[src/rtl/sd_dfc_pkg.sv]
// Shared definitions for the delayed-flow-control (DFC) tx/rx pair.
// Provides the burst counter width helper and the tx-side latency
// contribution to the receiver's round-trip budget.
package sd_dfc_pkg;

  // Tx contribution to rx rt_lat: optional c_fc_n flop plus the c_vld flop.
  localparam int DFC_TX_LAT_REG   = 2;
  localparam int DFC_TX_LAT_NOREG = 1;

  function automatic int tx_latency(input int regcin);
    return regcin + 1;
  endfunction

  // clog2(burst_max+1), never below 1 so a disabled limiter still has a legal vector.
  function automatic int bcnt_width(input int burst_max);
    return (burst_max < 1) ? 1 : $clog2(burst_max + 1);
  endfunction

endpackage

[src/rtl/sd_dfc_tx_buf.sv]
// 2-entry skid buffer feeding the DFC transmitter.
// Ports: clk/rst (async high), p_srdy/p_drdy/p_data producer side with
// registered ready, pop (caller guarantees occ != 0), occ occupancy,
// head = oldest entry.
module sd_dfc_tx_buf #(
  parameter int width = 8
) (
  input  logic             clk,
  input  logic             rst,
  input  logic             p_srdy,
  output logic             p_drdy,
  input  logic [width-1:0] p_data,
  input  logic             pop,
  output logic [1:0]       occ,
  output logic [width-1:0] head
);

  logic [width-1:0] mem [2];
  logic             wr_ptr;
  logic             rd_ptr;
  logic             push;
  logic [1:0]       occ_next;

  assign push = p_srdy & p_drdy;
  assign head = mem[rd_ptr];

  always_comb begin
    occ_next = occ;
    if (push && !pop)      occ_next = occ + 2'd1;
    else if (!push && pop) occ_next = occ - 2'd1;
  end

  always_ff @(posedge clk or posedge rst) begin
    if (rst) begin
      occ    <= 2'd0;
      wr_ptr <= 1'b0;
      rd_ptr <= 1'b0;
      p_drdy <= 1'b1;
      mem[0] <= '0;
      mem[1] <= '0;
    end else begin
      occ    <= occ_next;
      // Ready is a flop: look at next occupancy so a full buffer never overflows.
      p_drdy <= (occ_next < 2'd2);
      if (push) begin
        mem[wr_ptr] <= p_data;
        wr_ptr      <= ~wr_ptr;
      end
      if (pop) rd_ptr <= ~rd_ptr;
    end
  end

endmodule

[src/rtl/sd_dfc_tx_ctl.sv]
// Transmit-side srdy/drdy -> delayed flow control converter.
// Ports: clk/rst (async high); p_srdy/p_drdy/p_data producer side;
// c_vld/c_data registered channel out; c_fc_n delayed credit from rx
// (1 = may send); force_stop inhibits sending without loss; stat_clr clears
// stall_cnt; stall_cnt saturating stall cycles; idle = nothing buffered or
// in flight.
module sd_dfc_tx_ctl
  import sd_dfc_pkg::*;
#(
  parameter int width     = 8,
  parameter int regcin    = 1,
  parameter int burst_max = 0,
  parameter int cntsz     = 16
) (
  input  logic             clk,
  input  logic             rst,
  input  logic             p_srdy,
  output logic             p_drdy,
  input  logic [width-1:0] p_data,
  output logic             c_vld,
  output logic [width-1:0] c_data,
  input  logic             c_fc_n,
  input  logic             force_stop,
  input  logic             stat_clr,
  output logic [cntsz-1:0] stall_cnt,
  output logic             idle
);

  localparam int            BW   = bcnt_width(burst_max);
  localparam logic [BW-1:0] BMAX = BW'(burst_max);

  logic             fc_q;
  logic [1:0]       occ;
  logic [width-1:0] head;
  logic [BW-1:0]    bcnt;
  logic             bubble;
  logic             send;
  logic             stall;

  generate
    if (regcin != 0) begin : g_fc_reg
      always_ff @(posedge clk or posedge rst) begin
        if (rst) fc_q <= 1'b0;
        else     fc_q <= c_fc_n;
      end
    end else begin : g_fc_comb
      assign fc_q = c_fc_n;
    end
  endgenerate

  sd_dfc_tx_buf #(.width(width)) u_buf (
    .clk    (clk),
    .rst    (rst),
    .p_srdy (p_srdy),
    .p_drdy (p_drdy),
    .p_data (p_data),
    .pop    (send),
    .occ    (occ),
    .head   (head)
  );

  // Limiter forces one idle cycle once burst_max back-to-back sends happened.
  assign bubble = (burst_max != 0) && (bcnt == BMAX);
  assign send   = (occ != 2'd0) & fc_q & ~force_stop & ~bubble;
  // Only receiver back-pressure counts as a stall; local inhibits do not.
  assign stall  = (occ != 2'd0) & ~fc_q & ~force_stop & ~bubble;
  assign idle   = (occ == 2'd0) & ~c_vld;

  always_ff @(posedge clk or posedge rst) begin
    if (rst) begin
      c_vld  <= 1'b0;
      c_data <= '0;
      bcnt   <= '0;
    end else begin
      c_vld <= send;
      if (send) begin
        c_data <= head;
        bcnt   <= bcnt + BW'(1);
      end else begin
        bcnt   <= '0;
      end
    end
  end

  always_ff @(posedge clk or posedge rst) begin
    if (rst)                            stall_cnt <= '0;
    else if (stat_clr)                  stall_cnt <= '0;
    else if (stall && stall_cnt != '1)  stall_cnt <= stall_cnt + cntsz'(1);
  end

endmodule

[config.mk]
export PLATFORM = ihp-sg13g2
export DESIGN_NAME = sd_dfc_tx_ctl
export DESIGN_NICKNAME = d
export VERILOG_FILES = /design/src/rtl/sd_dfc_pkg.sv /design/src/rtl/sd_dfc_tx_buf.sv /design/src/rtl/sd_dfc_tx_ctl.sv
export SDC_FILE = /design/constraint.sdc
export NUM_CORES = 1
export LEC_CHECK = 0
export BUFFER_PORTS_ARGS = -buffer_cell sg13g2_buf_2
export CORE_ASPECT_RATIO = 1.75
export CORE_MARGIN = 30
export CORE_UTILIZATION = 57
export CTS_BUF_LIST = sg13g2_buf_8
export DETAILED_ROUTE_END_ITERATION = 8
export HOLD_SLACK_MARGIN = 0.05
export PLACE_DENSITY = 0.82
export SETUP_SLACK_MARGIN = 0.5
export SYNTH_ARGS = -nofsm -noshare
export SYNTH_HDL_FRONTEND = slang
export SYNTH_SLANG_ARGS = --single-unit
[constraint.sdc]
create_clock -name clk -period 2 [get_ports clk]
set_clock_uncertainty 0.15 [all_clocks]
set_input_delay 0.4 -clock clk [delete_from_list [all_inputs] [get_ports clk]]
set_output_delay 0.4 -clock clk [all_outputs]
set_load 0.03 [all_outputs]
==> results of run 1 <==
==> Yosys cell counts <==
cell and count:
dfrbpq_1 47, a21oi_1 24, mux2_1 23, nor2_1 23, nor2b_1 18, nor3_1 10
buf_1 9, inv_1 9, nand3_1 8, nand2_1 6, nor4_1 6, nand4_1 5
or2_1 5, and2_1 3, xnor2_1 3, a221oi_1 2, and3_1 2, buf_2 2
nor4_2 2, xor2_1 2, a22oi_1 1, nor2b_2 1, o21ai_1 1, or4_1 1
==> final cells by class <==
type	count	share of cell area
sequential	47	0.494
timing repair buffer	58	0.108
clock buffer	9	0.0455
clock inverter	1	0.00117
multi-input combinational	146	0.341
inverter	9	0.0109
==> flip-flops by register name, indices dropped and copies added, names as in the netlist <==
signal        cells
c_data            8
c_vld             1
fc_q              1
stall_cnt        16
u_buf.mem        16
u_buf.occ         2
u_buf.p_drdy      1
u_buf.rd_ptr      1
u_buf.wr_ptr      1
==> cell families (layout without fill, tap and decap cells) <==
group | after synthesis | in the layout | synth area share
mux | 23 | 23 | 0.104
simple gates | 90 | 90 | 0.206
buf+inv | 20 | 77 | 0.0330
flops | 47 | 47 | 0.573
compound gates | 28 | 28 | 0.0664
xor+xnor | 5 | 5 | 0.0181
==> power groups by stage <==
stage,Combinational (W),Clock [W],Sequential (W)
floorplan,0.000392,0,0.00185
global placement,0.000612,0,0.00180
detailed placement,0.000630,0,0.00181
CTS,0.000635,0.000558,0.00180
global route,0.000690,0.000593,0.00182
finish,0.000623,0.000545,0.00180
==> metal layers <==
| metal | global-route usage | up-vias | routed length, microns |
|---|---|---|---|
| Metal2 | 0.141 | 704 | 4250 |
| Metal5 | 0 | - | 0 |
| Metal4 | 0 | 0 | 131 |
| Metal1 | - | 893 | - |
| Metal3 | 0.0636 | 35 | 2720 |
==> worst paths after layout <==
check                                     end  slack (ns)  cells after the start
worst max-delay path            stall_cnt[13]        0.59                      4
min in group asynchronous           c_data[6]        0.34                      2
worst max register to register  stall_cnt[13]        0.59                      4
max in group asynchronous        u_buf.rd_ptr        0.91                      4
worst min-delay path             u_buf.wr_ptr        0.15                      1
worst min register to register   u_buf.wr_ptr        0.15                      1
==> metrics by stage <==
| step | util | setup WS (ns) | power [W] |
|---|---|---|---|
| finish | 0.676 | 0.589 | 0.00297 |
| detailed placement | 0.642 | 0.417 | 0.00244 |
| global route | 0.676 | 0.486 | 0.00311 |
| global placement | 0.642 | 0.458 | 0.00242 |
| floorplan | - | 0.652 | 0.00225 |
| CTS | 0.673 | 0.563 | 0.00300 |
==> repair_timing <==
action / in CTS / in global routing
setup buffers: 0 / 1
gates resized for setup: 0 / 1
endpoints found under the setup margin: 0 / 9
==> worst max-delay path: stages (launching register included) <==
cell and delay [ns]:
dfrbpq_1 0.24, nand3_1 0.20, nor4_2 0.35, nand3_1 0.15, a221oi_1 0.18
==> results.sh, run 1 <==
export IMPL_status="finished, final reports clean"
export IMPL_p_clk_frac=0.184
export IMPL_cts_buffers=9
export IMPL_rows=29
export IMPL_pwr_share_comb=0.210
export IMPL_p_int_w=0.00232
export IMPL_hold_viol=0
export IMPL_cts_max_level=3
export IMPL_holdWs_ns=0.145
export IMPL_fin_cells=270
export IMPL_antenna_cells=0
export IMPL_vias=1632
export IMPL_drt_wl_total_microns=7110
export IMPL_worstReg2RegStart="stall_cnt[0]"
export IMPL_synth_top_area_cell="dfrbpq_1"
export IMPL_maxSlewViolCount=0
export IMPL_hold_buffers=0
export IMPL_ir_drop_v=0.00627
export IMPL_initial_core_util=0.583
export IMPL_seq_area_sq_um=2300
export IMPL_coreArea_sq_um=6890
export IMPL_dieArea_sq_um=21100
export IMPL_area_delta_synth_final_pct=16.1
export IMPL_remaining_drc_errors=0
export IMPL_clock_fmax_ghz=0.708
export IMPL_grt_antenna_before_repair=0
export IMPL_grt_overflow=0
export IMPL_fin_area_sq_um=4660
export IMPL_pin_count=41
export IMPL_cap_violations=0
export IMPL_cts_sinks=47
export IMPL_setup_viol=0
export IMPL_p_sw_w=0.000647
export IMPL_ant_nets=0
export IMPL_dr_pass1_iters=4
export IMPL_synthesis_nets=227
export IMPL_syn_avg_cell_area_sq_um=18.9
export IMPL_crit_required_ns=1.87
export IMPL_dp_cells=259
export IMPL_cp_end_kind="register"
export IMPL_drv_fanout=0
export IMPL_final_cell_mix="47 x dfrbpq_1, 41 x buf_2, 24 x a21oi_1"
export IMPL_cts_tree="built"
export IMPL_grt_max_degree=9
export IMPL_pwr_share_seq=0.606
export IMPL_multi_input_area_sq_um=1590
export IMPL_hpwl_microns=5690
export IMPL_yosysWarnings=1
export IMPL_syn_area_sq_um=4020
export IMPL_hp_class="reg -> reg"
export IMPL_grt_use_total=0.0484
export IMPL_drive_gt1_frac=0.207
export IMPL_critPathLaunchType="register"
export IMPL_swShare=0.218
export IMPL_total_leakage_power_nw=166
export IMPL_die_h_microns=171
export IMPL_cp_max_fo=6
export IMPL_avgRoutedWirePerCell_microns=26.3
export IMPL_die_w_microns=123
export IMPL_grt_pass1_wl_microns=11100
export IMPL_min_period_ns=1.41
export IMPL_critPathArrivalTime_ns=1.28
export IMPL_gp_congestion=0.492
export IMPL_synth_top_area_share=0.573
export IMPL_synth_seq_cells=47
export IMPL_clockBufferDepth=2
export IMPL_insertion_delay_ns=0.17
export IMPL_worst_slew_pin_slew_ns=0.452
export IMPL_hold_start="u_buf.wr_ptr"
export IMPL_post_drt_via_cell_ratio=6.04
export IMPL_worst_setup_path_type="reg -> reg"
export IMPL_rsz0062_at_grt="yes"
export IMPL_finalCritPeriodShare=0.706
export IMPL_clk_pin_slew_ns=0.03
export IMPL_dr_first_iter_drc_count=75
export IMPL_place_area_sq_um=4420
export IMPL_p_per_area_nw_per_um2=636
export IMPL_ys_types=24
export IMPL_port_buffer_count=40
export IMPL_first_global_vias=1617
export IMPL_cp_startpoint="stall_cnt[0]"
export IMPL_relSlewSlack=0.820
export IMPL_ys_seq_area_frac=0.573
export IMPL_nWellTaps=0
export IMPL_cts_root_buf="buf_8"
export IMPL_layout_commonest_cell="dfrbpq_1"
export IMPL_tns_ns=0
export IMPL_final_nets=285
export IMPL_syn_instance_count=213
export IMPL_fill_cells=333
export IMPL_ys_top_cells_by_area="dfrbpq_1 57%, mux2_1 10%, a21oi_1 5.4%, nor2_1 4.2%, nor2b_1 4.1%"
Power figures use the tool's default switching activity.
==> run 2: changes to the inputs <==
Settings changed: ABC_AREA set to 1, CORE_UTILIZATION 57 to 51, PLACE_DENSITY 0.82 to 0.77.
Clock period 2 ns to 1.2 ns, I/O delays scaled along.
==> run 2 against run 1 <==
- the run now ends with negative setup slack unresolved
- core utilization rose by 21 points
- sequential power increased by 69%
- register-to-register slack worse by 1.3 ns
- die area increased by 6.7%
- clock-buffer cell count did not move
- design area increased by 44%
- combinational power rose to 3.2 times the previous value
- power up 100%
- synthesized cell count grew 20%
- non-clock buffer count is 88 higher
- routed wire length rose by 69%
- critical path type unchanged
- largest cell class unchanged
==> results.sh, run 2 <==
export IMPL_synth_flop_cell="dfrbpq_1"
export IMPL_worst_setup_path_type="reg -> reg"
export IMPL_hpwl_microns=6120
export IMPL_insertion_delay_ns=0.18
export IMPL_finalCritPeriodShare=1.57
export IMPL_cp_end_kind="register"
export IMPL_violations="negative setup slack"
export IMPL_drt_wl_total_microns=12000
export IMPL_rsz0062_at_grt="yes"
export IMPL_syn_area_sq_um=4010
export IMPL_crit_chain="inv_2, nor3_2, nand4_1, buf_2, nor3_2, nand4_1, buf_1, buf_2, buf_8, nor2_1, nor2_1, nor3_1, nand2_2, nand2_1"
export IMPL_drv_fanout=0
export IMPL_r2r_end="stall_cnt[13]"
export IMPL_relSlewSlack=0.919
export IMPL_cp_max_fo=3
export IMPL_final_nets=417
export IMPL_grt_use_total=0.0584
export IMPL_die_w_microns=127
export IMPL_post_drt_via_cell_ratio=6.09
export IMPL_crit_family="simple AND/OR/NAND/NOR gates"
export IMPL_ant_nets=0
export IMPL_worst_slew_pin_slew_ns=0.202
export IMPL_hold_start="c_fc_n"
export IMPL_crit_required_ns=1.11
export IMPL_synthesis_nets=270
export IMPL_syn_instance_count=256
export IMPL_ys_top_cells_by_area="dfrbpq_1 57%, nand2_1 9.4%, o21ai_1 5.7%, nor2_1 4.7%, inv_1 3.7%"
export IMPL_clock_fmax_ghz=0.531
export IMPL_holdWs_ns=0.00589
export IMPL_avgRoutedWirePerCell_microns=29.4
export IMPL_coreArea_sq_um=7570
export IMPL_netlist_top_cells_count="52 x nand2_1, 47 x dfrbpq_1, 27 x inv_1"
export IMPL_highest_signal_layer="Metal4"
export IMPL_dr_first_iter_drc_count=159
export IMPL_cts_tree="built"
export IMPL_grt_pass1_wl_microns=14400
export IMPL_ys_seq_area_frac=0.574
export IMPL_first_global_vias=2162
export IMPL_reg_top3="stall_cnt: 16 flops, u_buf.mem: 16 flops, c_data: 8 flops"
export IMPL_vias=2484
export IMPL_final_cell_mix="60 x buf_1, 48 x buf_8, 33 x nand2_1"
export IMPL_pin_count=41
export IMPL_cts_root_buf="buf_8"
export IMPL_status="finished with violations"
export IMPL_yosysMostFrequentCell="nand2_1"
export IMPL_port_buffer_count=40
export IMPL_nWellTaps=0
export IMPL_rows=30
export IMPL_worstReg2RegStart="stall_cnt[2]"
export IMPL_dieArea_sq_um=22500
export IMPL_maxSlewViolCount=0
export IMPL_final_util=0.887
export IMPL_min_to="fc_q"
export IMPL_clockBufferDepth=2
export IMPL_antenna_cells=0
export IMPL_fin_ws_ns=-0.683
export IMPL_tns_ns=-9.66
export IMPL_total_leakage_power_nw=142
export IMPL_cts_max_level=3
export IMPL_gp_congestion=0.491
export IMPL_setup_viol=16
export IMPL_cts_sinks=47
export IMPL_dr_pass1_iters=4
export IMPL_cts_buffers=9
export IMPL_dpl_worst_slack_ns=-0.430
export IMPL_grt_overflow=0
export IMPL_hold_viol=0
export IMPL_rr_worst_depth=14
export IMPL_remaining_drc_errors=0
export IMPL_fin_cells=408
export IMPL_critPathArrivalTime_ns=1.79
export IMPL_dp_cells=336
export IMPL_cpPeakStageDelay_ns=0.21
export IMPL_wl_metal2_microns=6830
export IMPL_critPathSlowestCell="dfrbpq_2"
export IMPL_cap_violations=0
export IMPL_grt_max_degree=9
export IMPL_wl_metal4_microns=1100
export IMPL_initial_core_util=0.530
export IMPL_clk_pin_slew_ns=0.03
export IMPL_area_delta_synth_final_pct=67.3
export IMPL_p_per_area_nw_per_um2=895
export IMPL_synth_top_area_share=0.574
export IMPL_wl_metal3_microns=4080
export IMPL_layout_commonest_cell="buf_1"
export IMPL_hold_path_cell_count=1
export IMPL_hp_class="in -> reg"
export IMPL_ys_types=20
export IMPL_die_h_microns=177
export IMPL_ir_drop_v=0.00837
export IMPL_worst_r2r_setup_slack_ns=-0.68
export IMPL_syn_avg_cell_area_sq_um=15.7
export IMPL_synth_top_area_cell="dfrbpq_1"
export IMPL_critPathLaunchType="register"
export IMPL_synth_seq_cells=47
export IMPL_grt_antenna_before_repair=0
export IMPL_min_period_ns=1.88
export IMPL_path_buf_inv=5
export IMPL_drive_gt1_frac=0.429
export IMPL_yosysWarnings=1
run 2: cell count changes after synthesis, moves of 5 or more:
cell | before | now
o21ai_1 | 1 | 25
a21oi_1 | 24 | 12
mux2_1 | 23 | 0
nand3_1 | 8 | 16
nand2b_1 | 0 | 9
nand2_1 | 6 | 52
or2_1 | 5 | 0
nor4_1 | 6 | 1
nor3_1 | 10 | 15
inv_1 | 9 | 27
nor2b_1 | 18 | 1
run 2: stage by stage:
stage | power, W | cell area (sq um)
4_1_cts | 0.00571 | 6130
5_1_grt | 0.00623 | 6710
2_1_floorplan | 0.00385 | 4210
3_3_place_gp | 0.00411 | 4820
6_report | 0.00601 | 6710
3_5_place_dp | 0.00415 | 4820
run 2: logic make-up (layout without fill, tap and decap cells):
kind of cell / count (synthesis) / in the layout / synth area share
simple gates: 130 / 130 / 0.267
flops: 47 / 47 / 0.574
compound gates: 37 / 37 / 0.0837
buf+inv: 37 / 189 / 0.0570
xor+xnor: 5 / 5 / 0.0181
run 2: area by class of cell:
type | instances | area (sq um)
Sequential cell | 47 | 2350
Timing Repair Buffer | 146 | 2270
Multi-Input combinational cell | 172 | 1670
Fill cell | 212 | 856
Clock buffer | 9 | 212
Inverter | 27 | 174
Clock inverter | 7 | 38.1
run 2: power breakdown:
part | switching (W) | internal (W) | total (W)
registers | 0.000214 | 0.00283 | 0.00304
logic | 0.000924 | 0.00105 | 0.00198
clock network | 0.000418 | 0.000569 | 0.000988
run 2: layer usage:
metal / track usage / up-vias
Metal5: 0 / -
Metal4: 0.000616 / 0
Metal3: 0.0766 / 157
Metal2: 0.167 / 1159
Metal1: - / 1168
run 2: timing repair:
action	CTS	global route
setup buffers	34	22
resized for setup	131	48
setup endpoints to repair	87	99
hold endpoints to repair	1	1
cloned	0	0
pin swaps	4	9
run 2: worst max path at each step:
| stage | end | cells after the start | from | slack (ns) |
|---|---|---|---|---|
| 2_1_floorplan | stall_cnt[10] | 12 | stall_cnt[1] | -0.58 |
| 3_3_place_gp | stall_cnt[12] | 12 | stall_cnt[3] | -0.33 |
| 3_5_place_dp | stall_cnt[6] | 12 | stall_cnt[2] | -0.43 |
| 4_1_cts | stall_cnt[12] | 12 | stall_cnt[1] | -0.40 |
| 5_1_grt | stall_cnt[13] | 14 | stall_cnt[2] | -0.77 |
| 6_report | stall_cnt[13] | 14 | stall_cnt[2] | -0.68 |
==> run 3: changes to the inputs <==
Settings changed: CORE_ASPECT_RATIO 1.75 to 1.2.
==> run 3 against run 2 <==
- core utilization down 1.2 points
- die area down 1.7%
- non-clock buffer count unchanged
- power up 3.7%
- the flow still finishes with violations (negative setup slack)
- critical endpoint is now stall_cnt[11]
- first-iteration DRC count rose to 2.7 times the previous value
- critical path type unchanged
- clock power up 7%
==> results.sh, run 3 (synthesis results as in run 2) <==
export IMPL_die_h_microns=157
export IMPL_final_cell_mix="63 x buf_1, 53 x buf_8, 36 x nand2_1"
export IMPL_cap_violations=0
export IMPL_ant_nets=0
export IMPL_pwr_share_seq=0.493
export IMPL_finalCritPeriodShare=1.66
export IMPL_antenna_cells=0
export IMPL_grt_use_total=0.0645
export IMPL_grt_pass1_wl_microns=15600
export IMPL_die_w_microns=141
export IMPL_crit_required_ns=1.10
export IMPL_grt_max_degree=9
export IMPL_final_nets=417
export IMPL_clk_pin_slew_ns=0.04
export IMPL_layout_commonest_cell="buf_1"
export IMPL_dr_first_iter_drc_count=434
export IMPL_reg_top3="stall_cnt: 16 flops, u_buf.mem: 16 flops, c_data: 8 flops"
export IMPL_ir_drop_v=0.0120
export IMPL_clockBufferDepth=2
export IMPL_first_global_vias=2248
export IMPL_area_delta_synth_final_pct=66.2
export IMPL_cp_max_fo=5
export IMPL_power_w=0.00623
export IMPL_pwr_share_comb=0.337
export IMPL_fill_cells=179
export IMPL_hp_class="in -> reg"
export IMPL_min_period_ns=2.00
export IMPL_relSlewSlack=0.918
export IMPL_cts_tree="built"
export IMPL_rr_worst_depth=11
export IMPL_hold_viol=0
export IMPL_dr_pass1_iters=4
export IMPL_drv_fanout=0
export IMPL_hold_path_cell_count=1
export IMPL_post_drt_via_cell_ratio=6.79
export IMPL_rsz0062_at_grt="yes"
export IMPL_status="finished with violations"
export IMPL_p_int_w=0.00448
export IMPL_total_leakage_power_nw=155
export IMPL_violations="negative setup slack"
export IMPL_p_sw_w=0.00175
export IMPL_swShare=0.281
export IMPL_p_per_area_nw_per_um2=934
export IMPL_hold_start="c_fc_n"
export IMPL_grt_overflow=0
export IMPL_port_buffer_count=40
export IMPL_clock_fmax_ghz=0.501
export IMPL_setup_viol=16
export IMPL_fin_ws_ns=-0.797
export IMPL_pin_count=41
export IMPL_hpwl_microns=6050
export IMPL_cts_sinks=47
export IMPL_avgRoutedWirePerCell_microns=36.0
export IMPL_cts_buffers=9
export IMPL_cp_end_kind="register"
export IMPL_maxSlewViolCount=0
export IMPL_dieArea_sq_um=22200
export IMPL_coreArea_sq_um=7620
export IMPL_gp_congestion=0.502
export IMPL_worst_setup_path_type="reg -> reg"
export IMPL_use_metal4=0.00771
export IMPL_min_to="fc_q"
export IMPL_cts_root_buf="buf_8"
export IMPL_critPathLaunchType="register"
export IMPL_drive_gt1_frac=0.417
export IMPL_grtUsagemetal3=0.0787
export IMPL_dpl_worst_slack_ns=-0.392
export IMPL_worst_r2r_setup_slack_ns=-0.80
export IMPL_cts_max_level=3
export IMPL_grt_busiest_layer="Metal2"
export IMPL_remaining_drc_errors=0
export IMPL_critPathArrivalTime_ns=1.90
export IMPL_drt_wl_total_microns=14700
export IMPL_r2r_end="stall_cnt[11]"
export IMPL_nWellTaps=0
export IMPL_rows=25
export IMPL_grt_antenna_before_repair=0
export IMPL_worstReg2RegStart="stall_cnt[0]"
export IMPL_grt_use_metal2=0.186
export IMPL_p_clk_frac=0.170
export IMPL_worst_slew_pin_slew_ns=0.207
export IMPL_vias=2771
export IMPL_initial_core_util=0.526
export IMPL_insertion_delay_ns=0.18
run 3: power by group through the flow:
stage	clock, W	combinational [W]	sequential [W]
after global routing	0.00110	0.00220	0.00310
after global placement	0	0.00114	0.00298
after detailed placement	0	0.00118	0.00299
final	0.00106	0.00210	0.00307
after CTS	0.000990	0.00172	0.00303
after floorplan	0	0.000750	0.00310
run 3: critical path, stage by stage (launching register included):
cell	delay (ns)
dfrbpq_2	0.20
nand2_2	0.06
nor3_2	0.12
nand4_1	0.21
nor3_2	0.12
nand4_1	0.19
nor3_2	0.15
nand3_1	0.16
nand2_2	0.12
buf_2	0.14
nand3_1	0.14
nand2_1	0.09
run 3: worst max-delay path by stage:
| stage | from | endpoint | slack, ns | cells after the start |
|---|---|---|---|---|
| detailed placement | stall_cnt[2] | stall_cnt[8] | -0.39 | 12 |
| finish | stall_cnt[0] | stall_cnt[11] | -0.80 | 11 |
| global route | stall_cnt[0] | stall_cnt[11] | -0.89 | 11 |
| global placement | stall_cnt[2] | stall_cnt[1] | -0.33 | 12 |
| floorplan | stall_cnt[1] | stall_cnt[10] | -0.58 | 12 |
| CTS | stall_cnt[1] | stall_cnt[8] | -0.39 | 12 |
run 3: layout make-up:
class | instances | area (sq um) | share of cell area
flip-flops and latches | 47 | 2350 | 0.352
repair buffers | 146 | 2230 | 0.335
clock buffers | 9 | 212 | 0.0318
clock inverters | 7 | 38.1 | 0.00571
inverters | 27 | 180 | 0.0269
multi-input cells | 172 | 1650 | 0.248
run 3: per-stage QoR:
step                      utilization  std cells  setup TNS (ns)  cell area [sq um]  hold WS, ns
after floorplan                     -        256           -8.70               4210        0.116
after global placement          0.635        340           -4.98               4840        0.125
after detailed placement        0.635        340           -5.89               4840        0.129
after CTS                       0.806        390           -5.96               6140    0.0000924
after global routing            0.875        408          -13.28               6670     0.000317
final                           0.875        408          -11.70               6670       0.0226
run 3: timing repair:
action                                 in CTS  in global routing
cloned                                      0                  0
endpoints found under the hold margin       1                  1
setup endpoints to repair                  94                 86
setup buffers                              34                 18
pin swaps                                   8                  9
resized for setup                         127                 45
run 3: layer usage:
| layer | share of wire | routed length (microns) |
|---|---|---|
| Metal5 | 0.0026 | 38 |
| Metal4 | 0.15 | 2190 |
| Metal3 | 0.34 | 4960 |
| Metal2 | 0.51 | 7490 |
